`config.mk`:
```
export PLATFORM = ihp-sg13g2
export DESIGN_NAME = reg_scoreboard
export DESIGN_NICKNAME = d
export VERILOG_FILES = /design/src/rtl/reg_scoreboard_pkg.sv /design/src/rtl/reg_pending_counter.sv /design/src/rtl/reg_scoreboard.sv
export SDC_FILE = /design/constraint.sdc
export NUM_CORES = 1
export LEC_CHECK = 0
export ABC_AREA = 1
export BUFFER_PORTS_ARGS = -buffer_cell sg13g2_buf_2
export CAP_MARGIN = 15
export CORE_ASPECT_RATIO = 0.6
export CORE_MARGIN = 22
export CORE_UTILIZATION = 40
export DETAILED_ROUTE_END_ITERATION = 8
export HOLD_SLACK_MARGIN = 0.05
export PLACE_DENSITY = 0.7
export SYNTH_ARGS = -nofsm -noshare
export SYNTH_HDL_FRONTEND = slang
export SYNTH_SLANG_ARGS = --single-unit
```
`constraint.sdc`:
```
create_clock -name clk -period 2.37 [get_ports clk]
set_input_delay 0.474 -clock clk [delete_from_list [all_inputs] [get_ports clk]]
set_output_delay 0.474 -clock clk [all_outputs]
set_load 0.05 [all_outputs]
```
`src/rtl/reg_scoreboard_pkg.sv`:
```
// ---------------------------------------------------------------------------
// reg_scoreboard_pkg
// Shared definitions for the register-file scoreboard, the register file and
// the hazard logic:
//   - default sizes for the architectural register file
//   - issue-controller FSM state enumeration
//   - helper returning the saturation value of a pending-write counter
// ---------------------------------------------------------------------------
package reg_scoreboard_pkg;

    localparam int NUM_REGS_DEF = 8;   // architectural registers
    localparam int ADDR_W_DEF   = 3;   // register address width
    localparam int CNT_W_DEF    = 2;   // pending-write counter width

    // Issue-controller states
    typedef enum logic [1:0] {
        ST_RUN     = 2'd0,   // normal issue
        ST_DRAIN   = 2'd1,   // issue blocked, waiting for writes to retire
        ST_DRAINED = 2'd2    // nothing outstanding, drained reported
    } sb_state_e;

    // Largest value a CNT_W-bit pending counter may hold.
    function automatic int cnt_limit(input int width);
        return (1 << width) - 1;
    endfunction

endpackage

```
`src/rtl/reg_pending_counter.sv`:
```
// ---------------------------------------------------------------------------
// reg_pending_counter
// Saturating up/down counter holding the number of in-flight writes to one
// architectural register.
//
// Ports:
//   clk        in   clock, state updates on rising edge
//   reset      in   asynchronous active-low reset, clears the count
//   clr        in   clear to zero (flush); overrides inc/dec
//   inc        in   an accepted issue targets this register
//   dec        in   a writeback retires a write to this register
//   zero       out  count is 0
//   one        out  count is 1 (used for the writeback bypass)
//   sat        out  count is at its maximum
//   zero_next  out  count will be 0 after this cycle's update
// ---------------------------------------------------------------------------
module reg_pending_counter
    import reg_scoreboard_pkg::*;
#(
    parameter int CNT_W = CNT_W_DEF
) (
    input  logic clk,
    input  logic reset,
    input  logic clr,
    input  logic inc,
    input  logic dec,
    output logic zero,
    output logic one,
    output logic sat,
    output logic zero_next
);

    localparam logic [CNT_W-1:0] CNT_MAX = CNT_W'(cnt_limit(CNT_W));
    localparam logic [CNT_W-1:0] CNT_ONE = CNT_W'(1);

    logic [CNT_W-1:0] cnt_reg;
    logic [CNT_W-1:0] cnt_next;

    assign zero      = (cnt_reg == '0);
    assign one       = (cnt_reg == CNT_ONE);
    assign sat       = (cnt_reg == CNT_MAX);
    assign zero_next = (cnt_next == '0);

    // Simultaneous inc and dec cancel. The end-stop guards keep the count
    // from wrapping even if a caller misbehaves (a decrement at zero is the
    // spurious-writeback case and is reported by the top level).
    always_comb begin
        cnt_next = cnt_reg;
        if (clr) begin
            cnt_next = '0;
        end else if (inc && !dec && !sat) begin
            cnt_next = cnt_reg + CNT_ONE;
        end else if (dec && !inc && !zero) begin
            cnt_next = cnt_reg - CNT_ONE;
        end
    end

    always_ff @(posedge clk or negedge reset) begin
        if (!reset) begin
            cnt_reg <= '0;
        end else begin
            cnt_reg <= cnt_next;
        end
    end

endmodule

```
`src/rtl/reg_scoreboard.sv`:
```
// ---------------------------------------------------------------------------
// reg_scoreboard
// Register-file scoreboard and issue controller. Tracks in-flight writes per
// register, stalls decode on source/destination hazards and sequences
// pipeline drain requests.
//
// Ports:
//   clk           in   clock
//   reset         in   asynchronous active-low reset
//   issue_valid   in   decode presents an instruction
//   issue_writes  in   instruction writes issue_dst
//   issue_dst     in   destination register
//   src1_used     in   instruction reads src1
//   src1          in   first source register
//   src2_used     in   instruction reads src2
//   src2          in   second source register
//   wb_valid      in   writeback commits a write this cycle (reg_write)
//   wb_addr       in   writeback destination
//   flush         in   discard all in-flight tracking
//   drain_req     in   request a pipeline drain
//   stall         out  combinational: issue is held
//   issue_accept  out  combinational: issue_valid & ~stall
//   busy_mask     out  per register: pending count is non-zero
//   drained       out  drain has completed
//   wb_err        out  sticky: writeback seen for a register with nothing pending
// ---------------------------------------------------------------------------
module reg_scoreboard
    import reg_scoreboard_pkg::*;
#(
    parameter int NUM_REGS = NUM_REGS_DEF,
    parameter int ADDR_W   = ADDR_W_DEF,
    parameter int CNT_W    = CNT_W_DEF
) (
    input  logic                clk,
    input  logic                reset,
    input  logic                issue_valid,
    input  logic                issue_writes,
    input  logic [ADDR_W-1:0]   issue_dst,
    input  logic                src1_used,
    input  logic [ADDR_W-1:0]   src1,
    input  logic                src2_used,
    input  logic [ADDR_W-1:0]   src2,
    input  logic                wb_valid,
    input  logic [ADDR_W-1:0]   wb_addr,
    input  logic                flush,
    input  logic                drain_req,
    output logic                stall,
    output logic                issue_accept,
    output logic [NUM_REGS-1:0] busy_mask,
    output logic                drained,
    output logic                wb_err
);

    // Per-register status from the counters
    logic [NUM_REGS-1:0] zero_vec;
    logic [NUM_REGS-1:0] one_vec;
    logic [NUM_REGS-1:0] sat_vec;
    logic [NUM_REGS-1:0] zero_next_vec;
    logic [NUM_REGS-1:0] hit_vec;       // writeback targets this register
    logic [NUM_REGS-1:0] inc_vec;       // accepted write targets this register
    logic [NUM_REGS-1:0] busy_eff_vec;  // busy after the same-cycle bypass

    sb_state_e state_reg;
    sb_state_e state_next;
    logic      run_mode;
    logic      all_zero_next;
    logic      wb_err_reg;

    genvar gi;
    generate
        for (gi = 0; gi < NUM_REGS; gi++) begin : g_reg
            assign hit_vec[gi] = wb_valid && (wb_addr == ADDR_W'(gi));
            assign inc_vec[gi] = issue_accept && issue_writes
                                 && (issue_dst == ADDR_W'(gi));

            // Effectively busy when cnt - hit > 0: a single pending write
            // that retires this cycle is visible through the bypass.
            assign busy_eff_vec[gi] = !zero_vec[gi]
                                      && !(one_vec[gi] && hit_vec[gi]);

            assign busy_mask[gi] = !zero_vec[gi];

            reg_pending_counter #(
                .CNT_W (CNT_W)
            ) u_cnt (
                .clk       (clk),
                .reset     (reset),
                .clr       (flush),
                .inc       (inc_vec[gi]),
                .dec       (hit_vec[gi]),
                .zero      (zero_vec[gi]),
                .one       (one_vec[gi]),
                .sat       (sat_vec[gi]),
                .zero_next (zero_next_vec[gi])
            );
        end
    endgenerate

    assign all_zero_next = &zero_next_vec;

    // ---------------------------------------------------------------------
    // Hazard detection
    // ---------------------------------------------------------------------
    logic src1_hz;
    logic src2_hz;
    logic dst_hz;

    always_comb begin
        src1_hz = src1_used && busy_eff_vec[src1];
        src2_hz = src2_used && busy_eff_vec[src2];
        // A saturated destination is fine if one of its writes retires now:
        // the counter then nets to the same value instead of overflowing.
        dst_hz  = issue_writes && sat_vec[issue_dst] && !hit_vec[issue_dst];
        stall   = issue_valid && (src1_hz || src2_hz || dst_hz || !run_mode);
    end

    assign issue_accept = issue_valid && !stall;

    // ---------------------------------------------------------------------
    // Drain FSM: state register
    // ---------------------------------------------------------------------
    always_ff @(posedge clk or negedge reset) begin
        if (!reset) begin
            state_reg <= ST_RUN;
        end else begin
            state_reg <= state_next;
        end
    end

    // Drain FSM: next state
    always_comb begin
        state_next = state_reg;
        case (state_reg)
            ST_RUN: begin
                if (drain_req) begin
                    state_next = ST_DRAIN;
                end
            end
            ST_DRAIN: begin
                // A withdrawn request wins; otherwise completion is judged on
                // the counters after this cycle's update.
                if (!drain_req) begin
                    state_next = ST_RUN;
                end else if (flush || all_zero_next) begin
                    state_next = ST_DRAINED;
                end
            end
            ST_DRAINED: begin
                if (!drain_req) begin
                    state_next = ST_RUN;
                end
            end
            default: begin
                state_next = ST_RUN;
            end
        endcase
    end

    // Drain FSM: outputs (decoded from the state register only)
    always_comb begin
        run_mode = 1'b0;
        drained  = 1'b0;
        case (state_reg)
            ST_RUN:     run_mode = 1'b1;
            ST_DRAINED: drained  = 1'b1;
            default: begin
                run_mode = 1'b0;
                drained  = 1'b0;
            end
        endcase
    end

    // ---------------------------------------------------------------------
    // Sticky spurious-writeback flag; a flush discards the writeback, so it
    // cannot raise the flag in that cycle.
    // ---------------------------------------------------------------------
    always_ff @(posedge clk or negedge reset) begin
        if (!reset) begin
            wb_err_reg <= 1'b0;
        end else if (!flush && wb_valid && zero_vec[wb_addr]) begin
            wb_err_reg <= 1'b1;
        end
    end

    assign wb_err = wb_err_reg;

endmodule
```
Word level (Yosys, flattened, before mapping):

Cells that the tools add are included.

* word-level logic and storage cells: 248
* input bits: 21
* bits in registers: 19
* output and inout bits: 12

* equality and inequality tests: 35
* mux-type cells: 41
* add/subtract/negate cells: 16
* magnitude comparators: 4
* reduce and logical (&&, ||, !) cells: 142

Operators by type and width (count)
* 1-bit logical AND: 73
* 2-bit 2-to-1 mux: 28
* 1-bit zero test: 44
* 2-bit zero test: 17
* 3-bit equality test (second input constant): 8
* 2-bit by 1-bit equality test with 1-bit output (second input constant): 9
* 2-bit equality test (second input constant): 9
* 2-bit by 1-bit adder with 2-bit output (second input constant): 8
* 3-bit by 4-bit < comparator with 1-bit output (second input constant): 4
* 2-bit by 1-bit subtractor with 2-bit output (second input constant): 8
* 1-bit binary-select mux with 3-bit select: 5
* 3-bit by 2-bit equality test with 1-bit output (second input constant): 4
* 8-bit AND reduction: 1
* 1-bit 2-to-1 mux: 7
* 3-bit by 1-bit equality test with 1-bit output (second input constant): 2
* 3-bit zero test: 2
* 2-bit one-hot mux with 3 select lines: 1
* 1-bit logical OR: 4
* 2-bit inequality test (second input constant): 2
* 3-bit inequality test (second input constant): 1
* 3-bit AND reduction: 1

Longest topological paths before layout:

Gate-level depths: netlist (run 1).

* word-level depth: 28
* gate-level depth with buffers: 25
* depth with buffers taken out: 25

Cells and area by module:

Synthesis (run 1) repeated with hierarchy kept, for this count alone.

* cell total of the unflattened synthesis: 342
* area total of the unflattened synthesis: 3777.5 µm²

Modules (own cells, without submodules)
* reg_pending_counter: area an instance 293.9 µm², instances 8, seq. area each 98.0 µm², cells each 23
* reg_scoreboard: area an instance 1426.1 µm², instances 1, seq. area each 147.0 µm², cells each 158

Worst setup path after synthesis (run 1):

OpenSTA, ideal clock, no wires.

* path kind: input to register
* start: input wb_addr[0]
* end: register state_reg[1]
* path buffers: 0
* setup time: 0.120 ns
* path slack: -0.005 ns
* cell stages on the path: 20
* required time: 2.250 ns
* arrival time: 2.255 ns
* path through: nor2_2 nor2b_2 nor2_2 a21oi_2 nand3_1 nor2b_1 nor2_2 nand2_1 nor3_2 nand4_1 nor2_1 nand2_1 nand2_1 nand2b_1 nand2_1 nor2_1 nand2_1 nor2_1 nand3_1 nand2_1

* longest elaborated chain between the ends: 27
* elaborated cells on any way between the ends: 149
* classes of those cells: eq/ne: 8; mux: 30; reduce/logical: 111

Ends and longest elaborated chain
* from (decl): RTL line reg_scoreboard.sv:44 `input logic [ADDR_W-1:0] wb_addr,`
* 3-bit by 1-bit equality test with 1-bit output (tied with other cells): RTL line reg_scoreboard.sv:72 `assign hit_vec[gi] = wb_valid && (wb_addr == ADDR_W'(gi));`
* 1-bit logical AND: RTL line reg_scoreboard.sv:72
* 1-bit logical AND: RTL line reg_scoreboard.sv:79 `&& !(one_vec[gi] && hit_vec[gi]);`
* 1-bit zero test: RTL line reg_scoreboard.sv:79
* 1-bit logical AND: RTL line reg_scoreboard.sv:79
* 1-bit binary-select mux with 3-bit select, on equally long branches: RTL line reg_scoreboard.sv:109, reg_scoreboard.sv:110
* 1-bit 2-to-1 mux, on equally long branches: RTL line reg_scoreboard.sv:109, reg_scoreboard.sv:110
* 1-bit logical AND, on equally long branches: RTL line reg_scoreboard.sv:109, reg_scoreboard.sv:110
* (+6 left out)
* via issue_accept: RTL line reg_scoreboard.sv:48 `output logic issue_accept,`
* (+5 left out)
* 2-bit 2-to-1 mux: RTL line reg_pending_counter.sv:53 `end else if (dec && !inc && !zero) begin`
* 2-bit 2-to-1 mux: RTL line reg_pending_counter.sv:51 `end else if (inc && !dec && !sat) begin`
* 2-bit 2-to-1 mux: RTL line reg_pending_counter.sv:49 `if (clr) begin`
* 2-bit zero test: RTL line reg_pending_counter.sv:42 `assign zero_next = (cnt_next == '0);`
* 8-bit AND reduction (*): RTL line reg_scoreboard.sv:99 `assign all_zero_next = &zero_next_vec;`
* 1-bit logical OR (*): RTL line reg_scoreboard.sv:144 `end else if (flush || all_zero_next) begin`
* 3-bit inequality test (no source line) (*)
* 3-bit AND reduction (no source line) (*)
* to (signal assigned): RTL line reg_scoreboard.sv:126 `state_reg <= state_next;`
* to (decl): RTL line reg_scoreboard.sv:63 `sb_state_e state_reg;`

The timed path passes the listed nets; every way through them passes the cells marked *. The select of a mux whose other input is x is not followed.
A chain may end at the register's enable or synchronous reset.

Worst setup path in the final report (run 1):

* start: input wb_valid
* end: register state_reg[1]

* longest elaborated chain between the ends: 26
* elaborated cells on any way between the ends: 141
* classes of those cells: eq/ne: 1; mux: 30; reduce/logical: 110

Ends and longest elaborated chain
* from (decl): RTL line reg_scoreboard.sv:43 `input logic wb_valid,`
* 1-bit logical AND: RTL line reg_scoreboard.sv:72
* 1-bit logical AND: RTL line reg_scoreboard.sv:79
* 1-bit zero test: RTL line reg_scoreboard.sv:79
* 1-bit logical AND: RTL line reg_scoreboard.sv:79
* 1-bit binary-select mux with 3-bit select, on equally long branches: RTL line reg_scoreboard.sv:109, reg_scoreboard.sv:110
* 1-bit 2-to-1 mux, on equally long branches: RTL line reg_scoreboard.sv:109, reg_scoreboard.sv:110
* 1-bit logical AND, on equally long branches: RTL line reg_scoreboard.sv:109, reg_scoreboard.sv:110
* 1-bit logical OR (3 in a row): RTL line reg_scoreboard.sv:114 `stall = issue_valid && (src1_hz || src2_hz || dst_hz || !run_mode);`
* (+9 left out)
* 2-bit 2-to-1 mux (*): RTL line reg_pending_counter.sv:51
* 2-bit 2-to-1 mux (*): RTL line reg_pending_counter.sv:49
* via g_reg[0].u_cnt.cnt_next[0]: RTL line reg_pending_counter.sv:37 `logic [CNT_W-1:0] cnt_next;`
* 2-bit zero test (*): RTL line reg_pending_counter.sv:42
* 8-bit AND reduction (*): RTL line reg_scoreboard.sv:99
* 1-bit logical OR (*): RTL line reg_scoreboard.sv:144
* 3-bit inequality test (no source line) (*)
* 3-bit AND reduction (no source line) (*)

Marked as above.

==> metrics.txt, run 1 <==
# TYPE chip_impl_metric gauge
chip_impl_metric{name="synthMuxAreaShare",unit="%"} 0
chip_impl_info{name="commonest_cells_after_routing_fill_and_taps_aside",value="sg13g2_nand2_1, sg13g2_nand3_1, sg13g2_inv_1, sg13g2_buf_1, sg13g2_nor2_1"} 1
chip_impl_metric{name="metal3_wirelength",unit="mm"} 5.03
chip_impl_metric{name="achievable-frequency",unit="GHz"} 0.428
chip_impl_metric{name="clock_latency",unit="ns"} 0.19
chip_impl_info{name="mostFrequentLayoutCell",value="sg13g2_nand2_1"} 1
chip_impl_info{name="cts-root-buf",value="sg13g2_buf_4"} 1
chip_impl_info{name="run_status",value="completed"} 1
chip_impl_metric{name="power.ir.vdd_worst",unit="mV"} 1.76
chip_impl_metric{name="layout.nets",unit=""} 494
chip_impl_metric{name="drtAntennaViolNets",unit=""} 0
chip_impl_metric{name="synth-seq-area-share",unit="%"} 25.1
chip_impl_metric{name="yosys_warnings",unit=""} 1
chip_impl_metric{name="overall_die_area",unit="mm²"} 0.0200
chip_impl_metric{name="post_route_non_filler_standard_cell_count",unit=""} 472
chip_impl_metric{name="cts_buffer_depth",unit=""} 2
chip_impl_metric{name="slew-limit-headroom",unit="%"} 90.2
chip_impl_info{name="critical_path.slowest_cell",value="sg13g2_buf_2"} 1
chip_impl_info{name="timing_worst_setup_path_type",value="input port to flip-flop"} 1
chip_impl_info{name="yosys.area.top_type",value="sg13g2_dfrbpq_1"} 1
chip_impl_metric{name="post_synth_xor_area_fraction",unit="%"} 0
chip_impl_metric{name="cts_inserted_buffers",unit=""} 5
chip_impl_info{name="unrepaired_setup_endpoints_after_global_routing",value="true"} 1
chip_impl_metric{name="synth-compound-area-share",unit="%"} 3.81
chip_impl_metric{name="crit_path_max_fanout",unit=""} 7
chip_impl_metric{name="start_util",unit="%"} 41.7
chip_impl_metric{name="drt_drc_violations_left",unit=""} 0
chip_impl_metric{name="drt_pre_antenna_iters",unit=""} 4
chip_impl_metric{name="synth_seq_cells",unit=""} 19
chip_impl_metric{name="clkSinkCount",unit=""} 19
chip_impl_metric{name="grt_usage",unit="%"} 6.90
chip_impl_metric{name="drt_iter0_drc",unit=""} 137
chip_impl_metric{name="core_region_area",unit="mm²"} 0.00889
chip_impl_metric{name="setup-violations-final",unit=""} 0
chip_impl_metric{name="cp.required",unit="ns"} 2.44
chip_impl_metric{name="grt_pass1_vias",unit=""} 2578
chip_impl_metric{name="routedWlPerCell",unit="µm"} 21.5
chip_impl_metric{name="synth_simple_gate_area_share",unit="%"} 60.4
chip_impl_metric{name="ios",unit=""} 33
chip_impl_metric{name="clkSlewWorstSetupHoldPaths",unit="ns"} 0.04
chip_impl_metric{name="metal4_length",unit="µm"} 465
chip_impl_metric{name="place.detailed.instances",unit=""} 456
chip_impl_metric{name="cap_violations",unit=""} 0
chip_impl_metric{name="timing.critical_path.arrival",unit="ns"} 2.41
chip_impl_info{name="worstHoldPathType",value="flip-flop to flip-flop"} 1
chip_impl_metric{name="placementRows",unit=""} 19
chip_impl_info{name="combinational_family_with_the_most_area_after_synthesis",value="simple AND/OR/NAND/NOR gates"} 1
chip_impl_metric{name="chipHeight",unit="µm"} 119
chip_impl_metric{name="place.gp.congestion",unit=""} 0.546
chip_impl_metric{name="drv_fanout",unit=""} 0
chip_impl_info{name="crit_path_start_kind",value="input port"} 1
chip_impl_metric{name="filler_cell_count",unit=""} 558
chip_impl_metric{name="worst-path-buf-inv",unit=""} 5
chip_impl_info{name="critical_path.top_delay_family",value="simple AND/OR/NAND/NOR gates"} 1
chip_impl_metric{name="final.setup_skew",unit="ns"} 0.00383
chip_impl_metric{name="gr_ovfl_total",unit=""} 0
chip_impl_metric{name="global_route_wire_length_before_repair",unit="mm"} 15.8
chip_impl_metric{name="finalWorstPathRequiredPeriod",unit="ns"} 2.34
chip_impl_metric{name="antennaDiodeCount",unit=""} 0
chip_impl_metric{name="num_tap_cells",unit=""} 0
chip_impl_metric{name="finalWirelength",unit="mm"} 10.2
chip_impl_metric{name="hold_slack",unit="ns"} 0.302
chip_impl_metric{name="metal2_length",unit="mm"} 4.60
chip_impl_metric{name="ys_types",unit=""} 23
chip_impl_metric{name="cpPeakStageDelay",unit="ns"} 0.14
chip_impl_info{name="synth.area.top_cells",value="sg13g2_dfrbpq_1, sg13g2_nand2_1, sg13g2_nand3_1"} 1
chip_impl_metric{name="post_synth_instance_area",unit="mm²"} 0.00371
chip_impl_info{name="cp_cell_sequence",value="buf_8 -> inv_4 -> nor2_2 -> buf_1 -> nand3_1 -> nand3_1 -> nand2_1 -> nand2_2 -> nand3_1 -> nand3_1 -> nand3_1 -> nor3_2 -> buf_2 -> nand2_1 -> inv_1 -> nand2_1 -> nand2_1 -> nand2_1 -> nor2b_1 -> nor2_1 -> nand2_1 -> nor2_2 -> nand3_1 -> nand2_1"} 1
chip_impl_metric{name="postSynthNetCount",unit=""} 391
chip_impl_metric{name="hpwl",unit="mm"} 8.50
chip_impl_metric{name="timing_max_transition_violations_final",unit=""} 0
chip_impl_metric{name="drive_above_1_share",unit="%"} 19.9
chip_impl_info{name="tritoncts",value="done"} 1
chip_impl_info{name="crit_top_cell",value="sg13g2_nand2_1"} 1
chip_impl_metric{name="die_w",unit="µm"} 168
chip_impl_metric{name="synth_top_area_share",unit="%"} 25.1
chip_impl_metric{name="syn_to_final_growth",unit="%"} 27.9
chip_impl_metric{name="largest_net_degree_at_the_start_of_global_routing",unit=""} 9
chip_impl_metric{name="synth.avg_cell_area",unit="µm²"} 10.0
chip_impl_metric{name="layout_worst_path_cycle_share",unit="%"} 98.6
chip_impl_metric{name="detailroute.via_count",unit=""} 2665
chip_impl_metric{name="power_per_cell_area",unit="mW/mm²"} 173
chip_impl_metric{name="cellLeakagePower",unit="nW"} 276
chip_impl_metric{name="grt_antenna_before_repair",unit=""} 0
chip_impl_metric{name="count_of_input_and_output_buffers",unit=""} 32
chip_impl_metric{name="pin_slew_with_the_least_headroom_to_its_limit",unit="ns"} 0.245
chip_impl_metric{name="largest_register_ff_count",unit=""} 16
chip_impl_metric{name="cts.htree.levels",unit=""} 2
chip_impl_info{name="cp-end-kind",value="flip-flop"} 1
chip_impl_metric{name="finalHoldViolations",unit=""} 0
chip_impl_metric{name="vias_per_cell",unit=""} 5.65
chip_impl_metric{name="synthCells",unit=""} 370
final cells by class:
type / count / area, µm² / share of cell area (%)
Multi-Input combinational cell: 283 / 2450 / 51.6
Clock buffer: 5 / 72.6 / 1.53
Timing Repair Buffer: 98 / 909 / 19.2
Clock inverter: 1 / 5.44 / 0.115
Sequential cell: 19 / 931 / 19.6
Inverter: 66 / 379 / 7.99
what timing repair did:
item                                    4_1_cts  5_1_grt
endpoints found under the setup margin        1        2
resized for setup                             1       33
pin swaps                                     1       28
setup buffers                                 0       10
hold buffers                                  0        0
cells in the mapped netlist (all sizes together):
| cell | number |
|---|---|
| a22oi | 2 |
| nor3 | 4 |
| nand4 | 7 |
| and3 | 1 |
| nand3 | 61 |
| nand2 | 120 |
| o21ai | 3 |
| nand2b | 8 |
| inv | 66 |
| nand3b | 2 |
| a21oi | 9 |
| and2 | 1 |
| nor2b | 12 |
| buf | 2 |
| nor2 | 53 |
| dfrbpq | 19 |
metrics by stage:
step	cell area [µm²]	setup TNS [ns]	total power [W]	util [%]	setup slack, ns
after floorplan	3710	-0.00517	0.000571	-	-0.00517
after global placement	4390	-0.112	0.000642	49.4	-0.0589
after detailed placement	4390	-0.379	0.000645	49.4	-0.203
after CTS	4480	0	0.000802	50.3	0.0163
after global routing	4750	-0.273	0.000853	53.4	-0.138
final	4750	0	0.000819	53.4	0.0341
routing by layer:
layer | vias up | share of wire [%] | global-route usage, %
Metal5 | - | 0.59 | 0
Metal2 | 1172 | 45 | 15.2
Metal4 | 6 | 4.6 | 0.115
Metal3 | 115 | 50 | 12.6
Metal1 | 1372 | - | -
where the power goes:
group	internal [W]	switching, W	total [W]
Sequential	0.000447	0.00000474	0.000452
Clock	0.0000789	0.0000764	0.000156
Combinational	0.0000823	0.000129	0.000211
Total	0.000608	0.000210	0.000819
kinds of logic after synthesis:
| logic type | Yosys count |
|---|---|
| DFF | 19 |
| buffers and inverters | 68 |
| AOI/OAI and AO/OA | 14 |
| and+or+nand+nor | 269 |
worst paths after layout:
check,start,cells past startpoint,slack (ns),end
min in group asynchronous,reset,1,0.51,state_reg[1]
setup reg to reg,g_reg[0].u_cnt.cnt_reg[0],21,0.17,state_reg[1]
hold / removal,wb_err,1,0.30,wb_err
max in group asynchronous,reset,2,1.55,g_reg[3].u_cnt.cnt_reg[0]
hold reg to reg,wb_err,1,0.30,wb_err
setup / recovery,wb_valid,24,0.03,state_reg[1]
(Power assumes the default switching activity.)
==> run 2, diff against run 1 <==
Settings changed: CORE_ASPECT_RATIO 0.6 to not set, CORE_UTILIZATION 40 to 60, PLACE_DENSITY 0.7 to 0.94.
==> run 2 against run 1 <==
Against the previous run: the run now ends with setup timing unresolved; total power about the same; clock power grew 4%; highest routed layer unchanged; clock-buffer cell count stayed put; sequential cell count unchanged; wire length increased by 0.48%; core utilization up 23 points; sequential power is essentially flat; register-to-register slack about the same; via count is 6.9% higher; final area shrank 4.9%; combinational power shrank 4%.
==> metrics.txt, run 2 (synthesized netlist as in run 1, its figures left out) <==
# TYPE chip_impl_metric gauge
chip_impl_metric{name="layout_worst_path_cycle_share",unit="%"} 103
chip_impl_metric{name="design_power_total",unit="W"} 0.000818
chip_impl_info{name="violations_in_the_final_reports",value="setup timing"} 1
chip_impl_metric{name="drt_drc_violations_left",unit=""} 0
chip_impl_metric{name="finalWirelength",unit="mm"} 10.2
chip_impl_metric{name="place.gp.congestion",unit=""} 0.560
chip_impl_info{name="cp_cell_sequence",value="buf_8 -> inv_2 -> nor2_2 -> buf_1 -> nand3_1 -> nand2_1 -> nand2_1 -> nand3_1 -> nand3b_1 -> nand3_1 -> nand3_1 -> nor3_2 -> nand3_1 -> buf_2 -> nand3_1 -> nand3b_1 -> nand3_1 -> nand2_1 -> nor2_2 -> nand3_1 -> nand2_1 -> nand2_1"} 1
chip_impl_info{name="timing_worst_setup_path_type",value="input port to flip-flop"} 1
chip_impl_metric{name="core_region_area",unit="mm²"} 0.00591
chip_impl_metric{name="cap_violations",unit=""} 0
chip_impl_metric{name="pin_slew_with_the_least_headroom_to_its_limit",unit="ns"} 0.240
chip_impl_info{name="critical_path.slowest_cell",value="sg13g2_nor3_2"} 1
chip_impl_metric{name="power.ir.vdd_worst",unit="mV"} 2.46
chip_impl_metric{name="layout_setup_ws",unit="ns"} -0.0730
chip_impl_metric{name="grt_usage",unit="%"} 8.08
chip_impl_metric{name="finalHoldViolations",unit=""} 0
chip_impl_info{name="cp-end-kind",value="flip-flop"} 1
chip_impl_metric{name="crit_path_max_fanout",unit=""} 6
chip_impl_metric{name="largest_register_ff_count",unit=""} 16
chip_impl_metric{name="antennaDiodeCount",unit=""} 0
chip_impl_metric{name="clkSlewWorstSetupHoldPaths",unit="ns"} 0.05
chip_impl_info{name="tritoncts",value="done"} 1
chip_impl_metric{name="grt_antenna_before_repair",unit=""} 0
chip_impl_metric{name="gr_ovfl_total",unit=""} 0
chip_impl_metric{name="achievable-frequency",unit="GHz"} 0.409
chip_impl_metric{name="grt_pass1_vias",unit=""} 2525
chip_impl_metric{name="drtAntennaViolNets",unit=""} 0
chip_impl_metric{name="start_util",unit="%"} 62.8
chip_impl_metric{name="largest_net_degree_at_the_start_of_global_routing",unit=""} 9
chip_impl_metric{name="cellLeakagePower",unit="nW"} 118
chip_impl_metric{name="cts.htree.levels",unit=""} 2
chip_impl_metric{name="drt_iter0_drc",unit=""} 240
chip_impl_metric{name="hpwl",unit="mm"} 7.49
chip_impl_metric{name="cpPeakStageDelay",unit="ns"} 0.17
chip_impl_info{name="commonest_cells_after_routing_fill_and_taps_aside",value="sg13g2_nand2_1, sg13g2_inv_1, sg13g2_nand3_1, sg13g2_buf_1, sg13g2_nor2_1"} 1
chip_impl_metric{name="worst_slack_at_placement",unit="ns"} -0.114
chip_impl_metric{name="die_w",unit="µm"} 123
chip_impl_metric{name="global_route_wire_length_before_repair",unit="mm"} 14.4
chip_impl_info{name="crit_top_cell",value="sg13g2_nand3_1"} 1
chip_impl_metric{name="slew-limit-headroom",unit="%"} 90.4
chip_impl_metric{name="cts_buffer_depth",unit=""} 2
chip_impl_metric{name="routedWlPerCell",unit="µm"} 22.8
chip_impl_metric{name="power_per_cell_area",unit="mW/mm²"} 181
chip_impl_metric{name="post_cts_hold_buffer_count",unit=""} 0
chip_impl_metric{name="overall_die_area",unit="mm²"} 0.0150
chip_impl_metric{name="detailroute.via_count",unit=""} 2849
chip_impl_metric{name="drt_pre_antenna_iters",unit=""} 4
chip_impl_metric{name="chipHeight",unit="µm"} 123
chip_impl_info{name="unrepaired_setup_endpoints_after_global_routing",value="true"} 1
chip_impl_metric{name="drive_above_1_share",unit="%"} 19.7
chip_impl_metric{name="layout.nets",unit=""} 469
chip_impl_info{name="cts-root-buf",value="sg13g2_buf_4"} 1
chip_impl_metric{name="drv_fanout",unit=""} 0
chip_impl_info{name="crit_path_start_kind",value="input port"} 1
chip_impl_metric{name="clkSinkCount",unit=""} 19
chip_impl_metric{name="timing.critical_path.arrival",unit="ns"} 2.52
chip_impl_metric{name="cp.required",unit="ns"} 2.45
chip_impl_metric{name="hold_slack",unit="ns"} 0.294
chip_impl_metric{name="finalWorstPathRequiredPeriod",unit="ns"} 2.44
chip_impl_metric{name="clock_latency",unit="ns"} 0.19
chip_impl_metric{name="cts_inserted_buffers",unit=""} 5
chip_impl_info{name="run_status",value="finished with violations"} 1
chip_impl_metric{name="timing_max_transition_violations_final",unit=""} 0
chip_impl_metric{name="vias_per_cell",unit=""} 6.37
chip_impl_info{name="worstHoldPathType",value="flip-flop to flip-flop"} 1
chip_impl_metric{name="finish.instance_area",unit="mm²"} 0.00451
chip_impl_metric{name="count_of_input_and_output_buffers",unit=""} 32
chip_impl_metric{name="syn_to_final_growth",unit="%"} 21.6
chip_impl_metric{name="setup-violations-final",unit=""} 2
chip_impl_metric{name="ios",unit=""} 33
chip_impl_metric{name="final.setup_skew",unit="ns"} 0.00793
chip_impl_info{name="mostFrequentLayoutCell",value="sg13g2_nand2_1"} 1
chip_impl_metric{name="placementRows",unit=""} 20
chip_impl_metric{name="cell_area_after_placement",unit="mm²"} 0.00417
chip_impl_metric{name="num_tap_cells",unit=""} 0
-- run 2: worst paths after layout --
check | from | to | slack (ns) | cells past startpoint
worst max-delay path | wb_valid | state_reg[0] | -0.07 | 22
worst min-delay path | wb_err | wb_err | 0.29 | 1
worst max register to register | g_reg[4].u_cnt.cnt_reg[0] | state_reg[0] | 0.17 | 19
worst min register to register | wb_err | wb_err | 0.29 | 1
max in group asynchronous | reset | g_reg[1].u_cnt.cnt_reg[1] | 1.51 | 2
min in group asynchronous | reset | g_reg[2].u_cnt.cnt_reg[0] | 0.54 | 1
-- run 2: metrics by stage --
step                instances  utilization (%)  setup TNS (ns)
global placement          428             70.6         -0.0207
CTS                       434             71.9               0
global route              447             76.3          -0.319
finish                    447             76.3          -0.114
detailed placement        428             70.6          -0.215
floorplan                 370                -        -0.00517
-- run 2: worst max-delay path: cells and delay by family --
| kind | cells | cell delay [ns] |
|---|---|---|
| buf+inv | 4 | 0.34 |
| simple gates | 18 | 1.72 |
-- run 2: power breakdown --
part | switching [W] | total (W) | internal (W)
sequential | 0.00000500 | 0.000452 | 0.000447
clock | 0.0000840 | 0.000163 | 0.0000791
combinational | 0.000130 | 0.000203 | 0.0000735
-- run 2: per-layer routing --
layer,vias to the layer above,wire length (µm),GRT usage [%]
Metal2,1253,4630,20.1
Metal5,-,48,0
Metal4,14,1460,0.831
Metal1,1323,-,-
Metal3,259,4070,12.4
-- run 2: final cells by class --
class,count,area [µm²]
Multi-Input combinational cell,283,2440
Clock buffer,5,72.6
Clock inverter,1,5.44
Inverter,66,370
Fill cell,272,1400
Sequential cell,19,931
Timing Repair Buffer,73,697
-- run 2: timing repair --
action,CTS,global route
gates resized for setup,0,30
setup buffers,0,13
setup endpoints to repair,0,2
==> run 3, diff against run 2 <==
Clock period 2.37 ns to 2.52 ns, I/O delays scaled along.
==> run 3 against run 2 <==
Against the previous run: the run now ends clean; die area unchanged; sequential share of layout area grew 1.4 points; largest power group unchanged; clock skew decreased by 0.0025 ns; wire length is 14% lower; final area is 6.2% lower; core utilization is 4.7 points lower; clock power decreased by 9%; hold slack got worse by 0.010 ns; clock-buffer cell count unchanged; first-iteration DRC count shrank 34%.
==> metrics.txt, run 3 (synthesized netlist as in run 1, its figures left out) <==
# TYPE chip_impl_metric gauge
chip_impl_metric{name="syn_to_final_growth",unit="%"} 14.1
chip_impl_metric{name="crit_path_max_fanout",unit=""} 5
chip_impl_info{name="crit-reg2reg-capture",value="state_reg[1]"} 1
chip_impl_metric{name="design_power_total",unit="W"} 0.000742
chip_impl_metric{name="place.gp.congestion",unit=""} 0.540
chip_impl_info{name="run_status",value="completed"} 1
chip_impl_metric{name="clkSlewWorstSetupHoldPaths",unit="ns"} 0.04
chip_impl_metric{name="drv_fanout",unit=""} 0
chip_impl_metric{name="layout_worst_path_cycle_share",unit="%"} 93.5
chip_impl_metric{name="placementRows",unit=""} 20
chip_impl_metric{name="finalHoldViolations",unit=""} 0
chip_impl_metric{name="regToRegSetupSlack",unit="ns"} 0.36
chip_impl_metric{name="drt_drc_violations_left",unit=""} 0
chip_impl_metric{name="overall_die_area",unit="mm²"} 0.0150
chip_impl_metric{name="antennaDiodeCount",unit=""} 0
chip_impl_info{name="critical_path.top_delay_family",value="simple AND/OR/NAND/NOR gates"} 1
chip_impl_info{name="worstHoldPathType",value="flip-flop to flip-flop"} 1
chip_impl_metric{name="metal4_length",unit="µm"} 821
chip_impl_metric{name="drt_iter0_drc",unit=""} 158
chip_impl_metric{name="layout.nets",unit=""} 453
chip_impl_info{name="cts-root-buf",value="sg13g2_buf_4"} 1
chip_impl_metric{name="place.detailed.instances",unit=""} 422
chip_impl_metric{name="start_util",unit="%"} 62.8
chip_impl_metric{name="grt_usage",unit="%"} 7.93
chip_impl_metric{name="cts.htree.levels",unit=""} 2
chip_impl_info{name="crit_path_start_kind",value="input port"} 1
chip_impl_metric{name="drtAntennaViolNets",unit=""} 0
chip_impl_metric{name="cellLeakagePower",unit="nW"} 124
chip_impl_metric{name="finalWorstPathRequiredPeriod",unit="ns"} 2.36
chip_impl_metric{name="chipHeight",unit="µm"} 123
chip_impl_info{name="mostFrequentLayoutCell",value="sg13g2_nand2_1"} 1
chip_impl_metric{name="die_w",unit="µm"} 123
chip_impl_metric{name="hold_depth",unit=""} 1
chip_impl_metric{name="hpwl",unit="mm"} 7.50
chip_impl_metric{name="cts_buffer_depth",unit=""} 2
chip_impl_metric{name="largest_net_degree_at_the_start_of_global_routing",unit=""} 9
chip_impl_metric{name="count_of_input_and_output_buffers",unit=""} 32
chip_impl_metric{name="setup-violations-final",unit=""} 0
chip_impl_info{name="critical_path.slowest_cell",value="sg13g2_nor3_2"} 1
chip_impl_metric{name="worst-path-buf-inv",unit=""} 4
chip_impl_metric{name="final.setup_skew",unit="ns"} 0.00546
chip_impl_metric{name="clock_latency",unit="ns"} 0.19
chip_impl_metric{name="timing.critical_path.arrival",unit="ns"} 2.43
chip_impl_metric{name="gr_ovfl_total",unit=""} 0
chip_impl_metric{name="metal3_wirelength",unit="mm"} 3.73
chip_impl_metric{name="grt_antenna_before_repair",unit=""} 0
chip_impl_metric{name="grt_pass1_vias",unit=""} 2376
chip_impl_metric{name="worst_slack_at_placement",unit="ns"} -0.00737
chip_impl_info{name="cp_cell_sequence",value="buf_2 -> nand2_2 -> buf_1 -> nor2b_2 -> nor2_2 -> a21oi_2 -> nand3_1 -> nor2b_1 -> nor2_2 -> nand3_1 -> nor3_2 -> buf_1 -> nand3_1 -> nor2_1 -> nand2_1 -> nand2_1 -> nor2_1 -> inv_1 -> nand2_1 -> nor2_2 -> nand2_1 -> nor2_1 -> nand3_1 -> nand2_1"} 1
chip_impl_metric{name="layout_setup_ws",unit="ns"} 0.164
chip_impl_metric{name="cp.required",unit="ns"} 2.59
chip_impl_info{name="whs_endpoint",value="wb_err"} 1
chip_impl_metric{name="timing_max_transition_violations_final",unit=""} 0
chip_impl_metric{name="clkSinkCount",unit=""} 19
chip_impl_info{name="hold_path_startpoint",value="wb_err"} 1
chip_impl_metric{name="routedWlPerCell",unit="µm"} 20.4
chip_impl_info{name="tritoncts",value="done"} 1
chip_impl_metric{name="cap_violations",unit=""} 0
chip_impl_metric{name="cts_inserted_buffers",unit=""} 5
chip_impl_metric{name="largest_register_ff_count",unit=""} 16
chip_impl_metric{name="cpPeakStageDelay",unit="ns"} 0.16
chip_impl_metric{name="detailroute.via_count",unit=""} 2561
chip_impl_metric{name="finalWirelength",unit="mm"} 8.80
chip_impl_metric{name="drt_pre_antenna_iters",unit=""} 4
chip_impl_metric{name="timing.reg2reg.worst_path_depth",unit=""} 22
chip_impl_info{name="commonest_cells_after_routing_fill_and_taps_aside",value="sg13g2_nand2_1, sg13g2_inv_1, sg13g2_nand3_1, sg13g2_nor2_1, sg13g2_buf_2"} 1
chip_impl_metric{name="pin_slew_with_the_least_headroom_to_its_limit",unit="ns"} 0.229
chip_impl_metric{name="power.ir.vdd_worst",unit="mV"} 2.09
chip_impl_info{name="unrepaired_setup_endpoints_after_global_routing",value="false"} 1
chip_impl_metric{name="power_per_cell_area",unit="mW/mm²"} 175
chip_impl_metric{name="core_region_area",unit="mm²"} 0.00591
chip_impl_info{name="cp-end-kind",value="flip-flop"} 1
chip_impl_metric{name="num_tap_cells",unit=""} 0
chip_impl_metric{name="ios",unit=""} 33
chip_impl_metric{name="global_route_wire_length_before_repair",unit="mm"} 14.0
chip_impl_metric{name="metal2_length",unit="mm"} 4.25
chip_impl_info{name="regToRegStartpoint",value="g_reg[4].u_cnt.cnt_reg[0]"} 1
chip_impl_metric{name="slew-limit-headroom",unit="%"} 90.9
chip_impl_metric{name="vias_per_cell",unit=""} 5.94
chip_impl_metric{name="drive_above_1_share",unit="%"} 15.8
chip_impl_info{name="timing_worst_setup_path_type",value="input port to flip-flop"} 1
chip_impl_metric{name="achievable-frequency",unit="GHz"} 0.424
chip_impl_info{name="crit_top_cell",value="sg13g2_nand2_1"} 1
chip_impl_metric{name="post_route_non_filler_standard_cell_count",unit=""} 431
chip_impl_metric{name="filler_cell_count",unit=""} 311
==> run 3: stage by stage <==
step	util (%)	TNS [ns]	hold WS, ns	instance area [µm²]
finish	71.6	0	0.284	4230
global route	71.6	0	0.306	4230
CTS	71.1	0	0.292	4210
detailed placement	69.8	-0.00737	0.277	4130
global placement	69.8	0	0.273	4130
floorplan	-	0	0.311	3710
==> run 3: power by group <==
| part | internal [W] | switching (W) |
|---|---|---|
| Combinational | 0.0000579 | 0.000111 |
| Clock | 0.0000742 | 0.0000734 |
| Sequential | 0.000421 | 0.00000443 |
==> run 3: cell type report <==
type	count	area (µm²)	area share [%]
repair buffers	57	474	11.2
flip-flops and latches	19	931	22.0
clock inverters	1	5.44	0.129
inverters	66	367	8.65
multi-input cells	283	2390	56.3
clock buffers	5	72.6	1.71
==> run 3: worst max-delay path by stage <==
stage                from            to  slack, ns  cells after the start
3_5_place_dp   wb_addr[0]  state_reg[1]     -0.007                     23
4_1_cts        wb_addr[0]  state_reg[1]       0.18                     23
3_3_place_gp     wb_valid  state_reg[1]       0.08                     26
2_1_floorplan  wb_addr[0]  state_reg[1]       0.11                     20
6_report       wb_addr[2]  state_reg[1]       0.16                     24
5_1_grt          wb_valid  state_reg[0]       0.01                     24
==> run 3: timing repair <==
| item | CTS | global route |
|---|---|---|
| hold buffers | 0 | 0 |
| setup endpoints to repair | 0 | 2 |
| resized for setup | 0 | 2 |
| setup buffers | 0 | 3 |
==> run 3: metal layers <==
layer   vias up  GRT usage, %  part of all wire, %
Metal1     1290             -                    -
Metal2     1135          20.9                   48
Metal3      136          11.8                   42
Metal4        0         0.246                  9.3
Metal5        -             0                    0
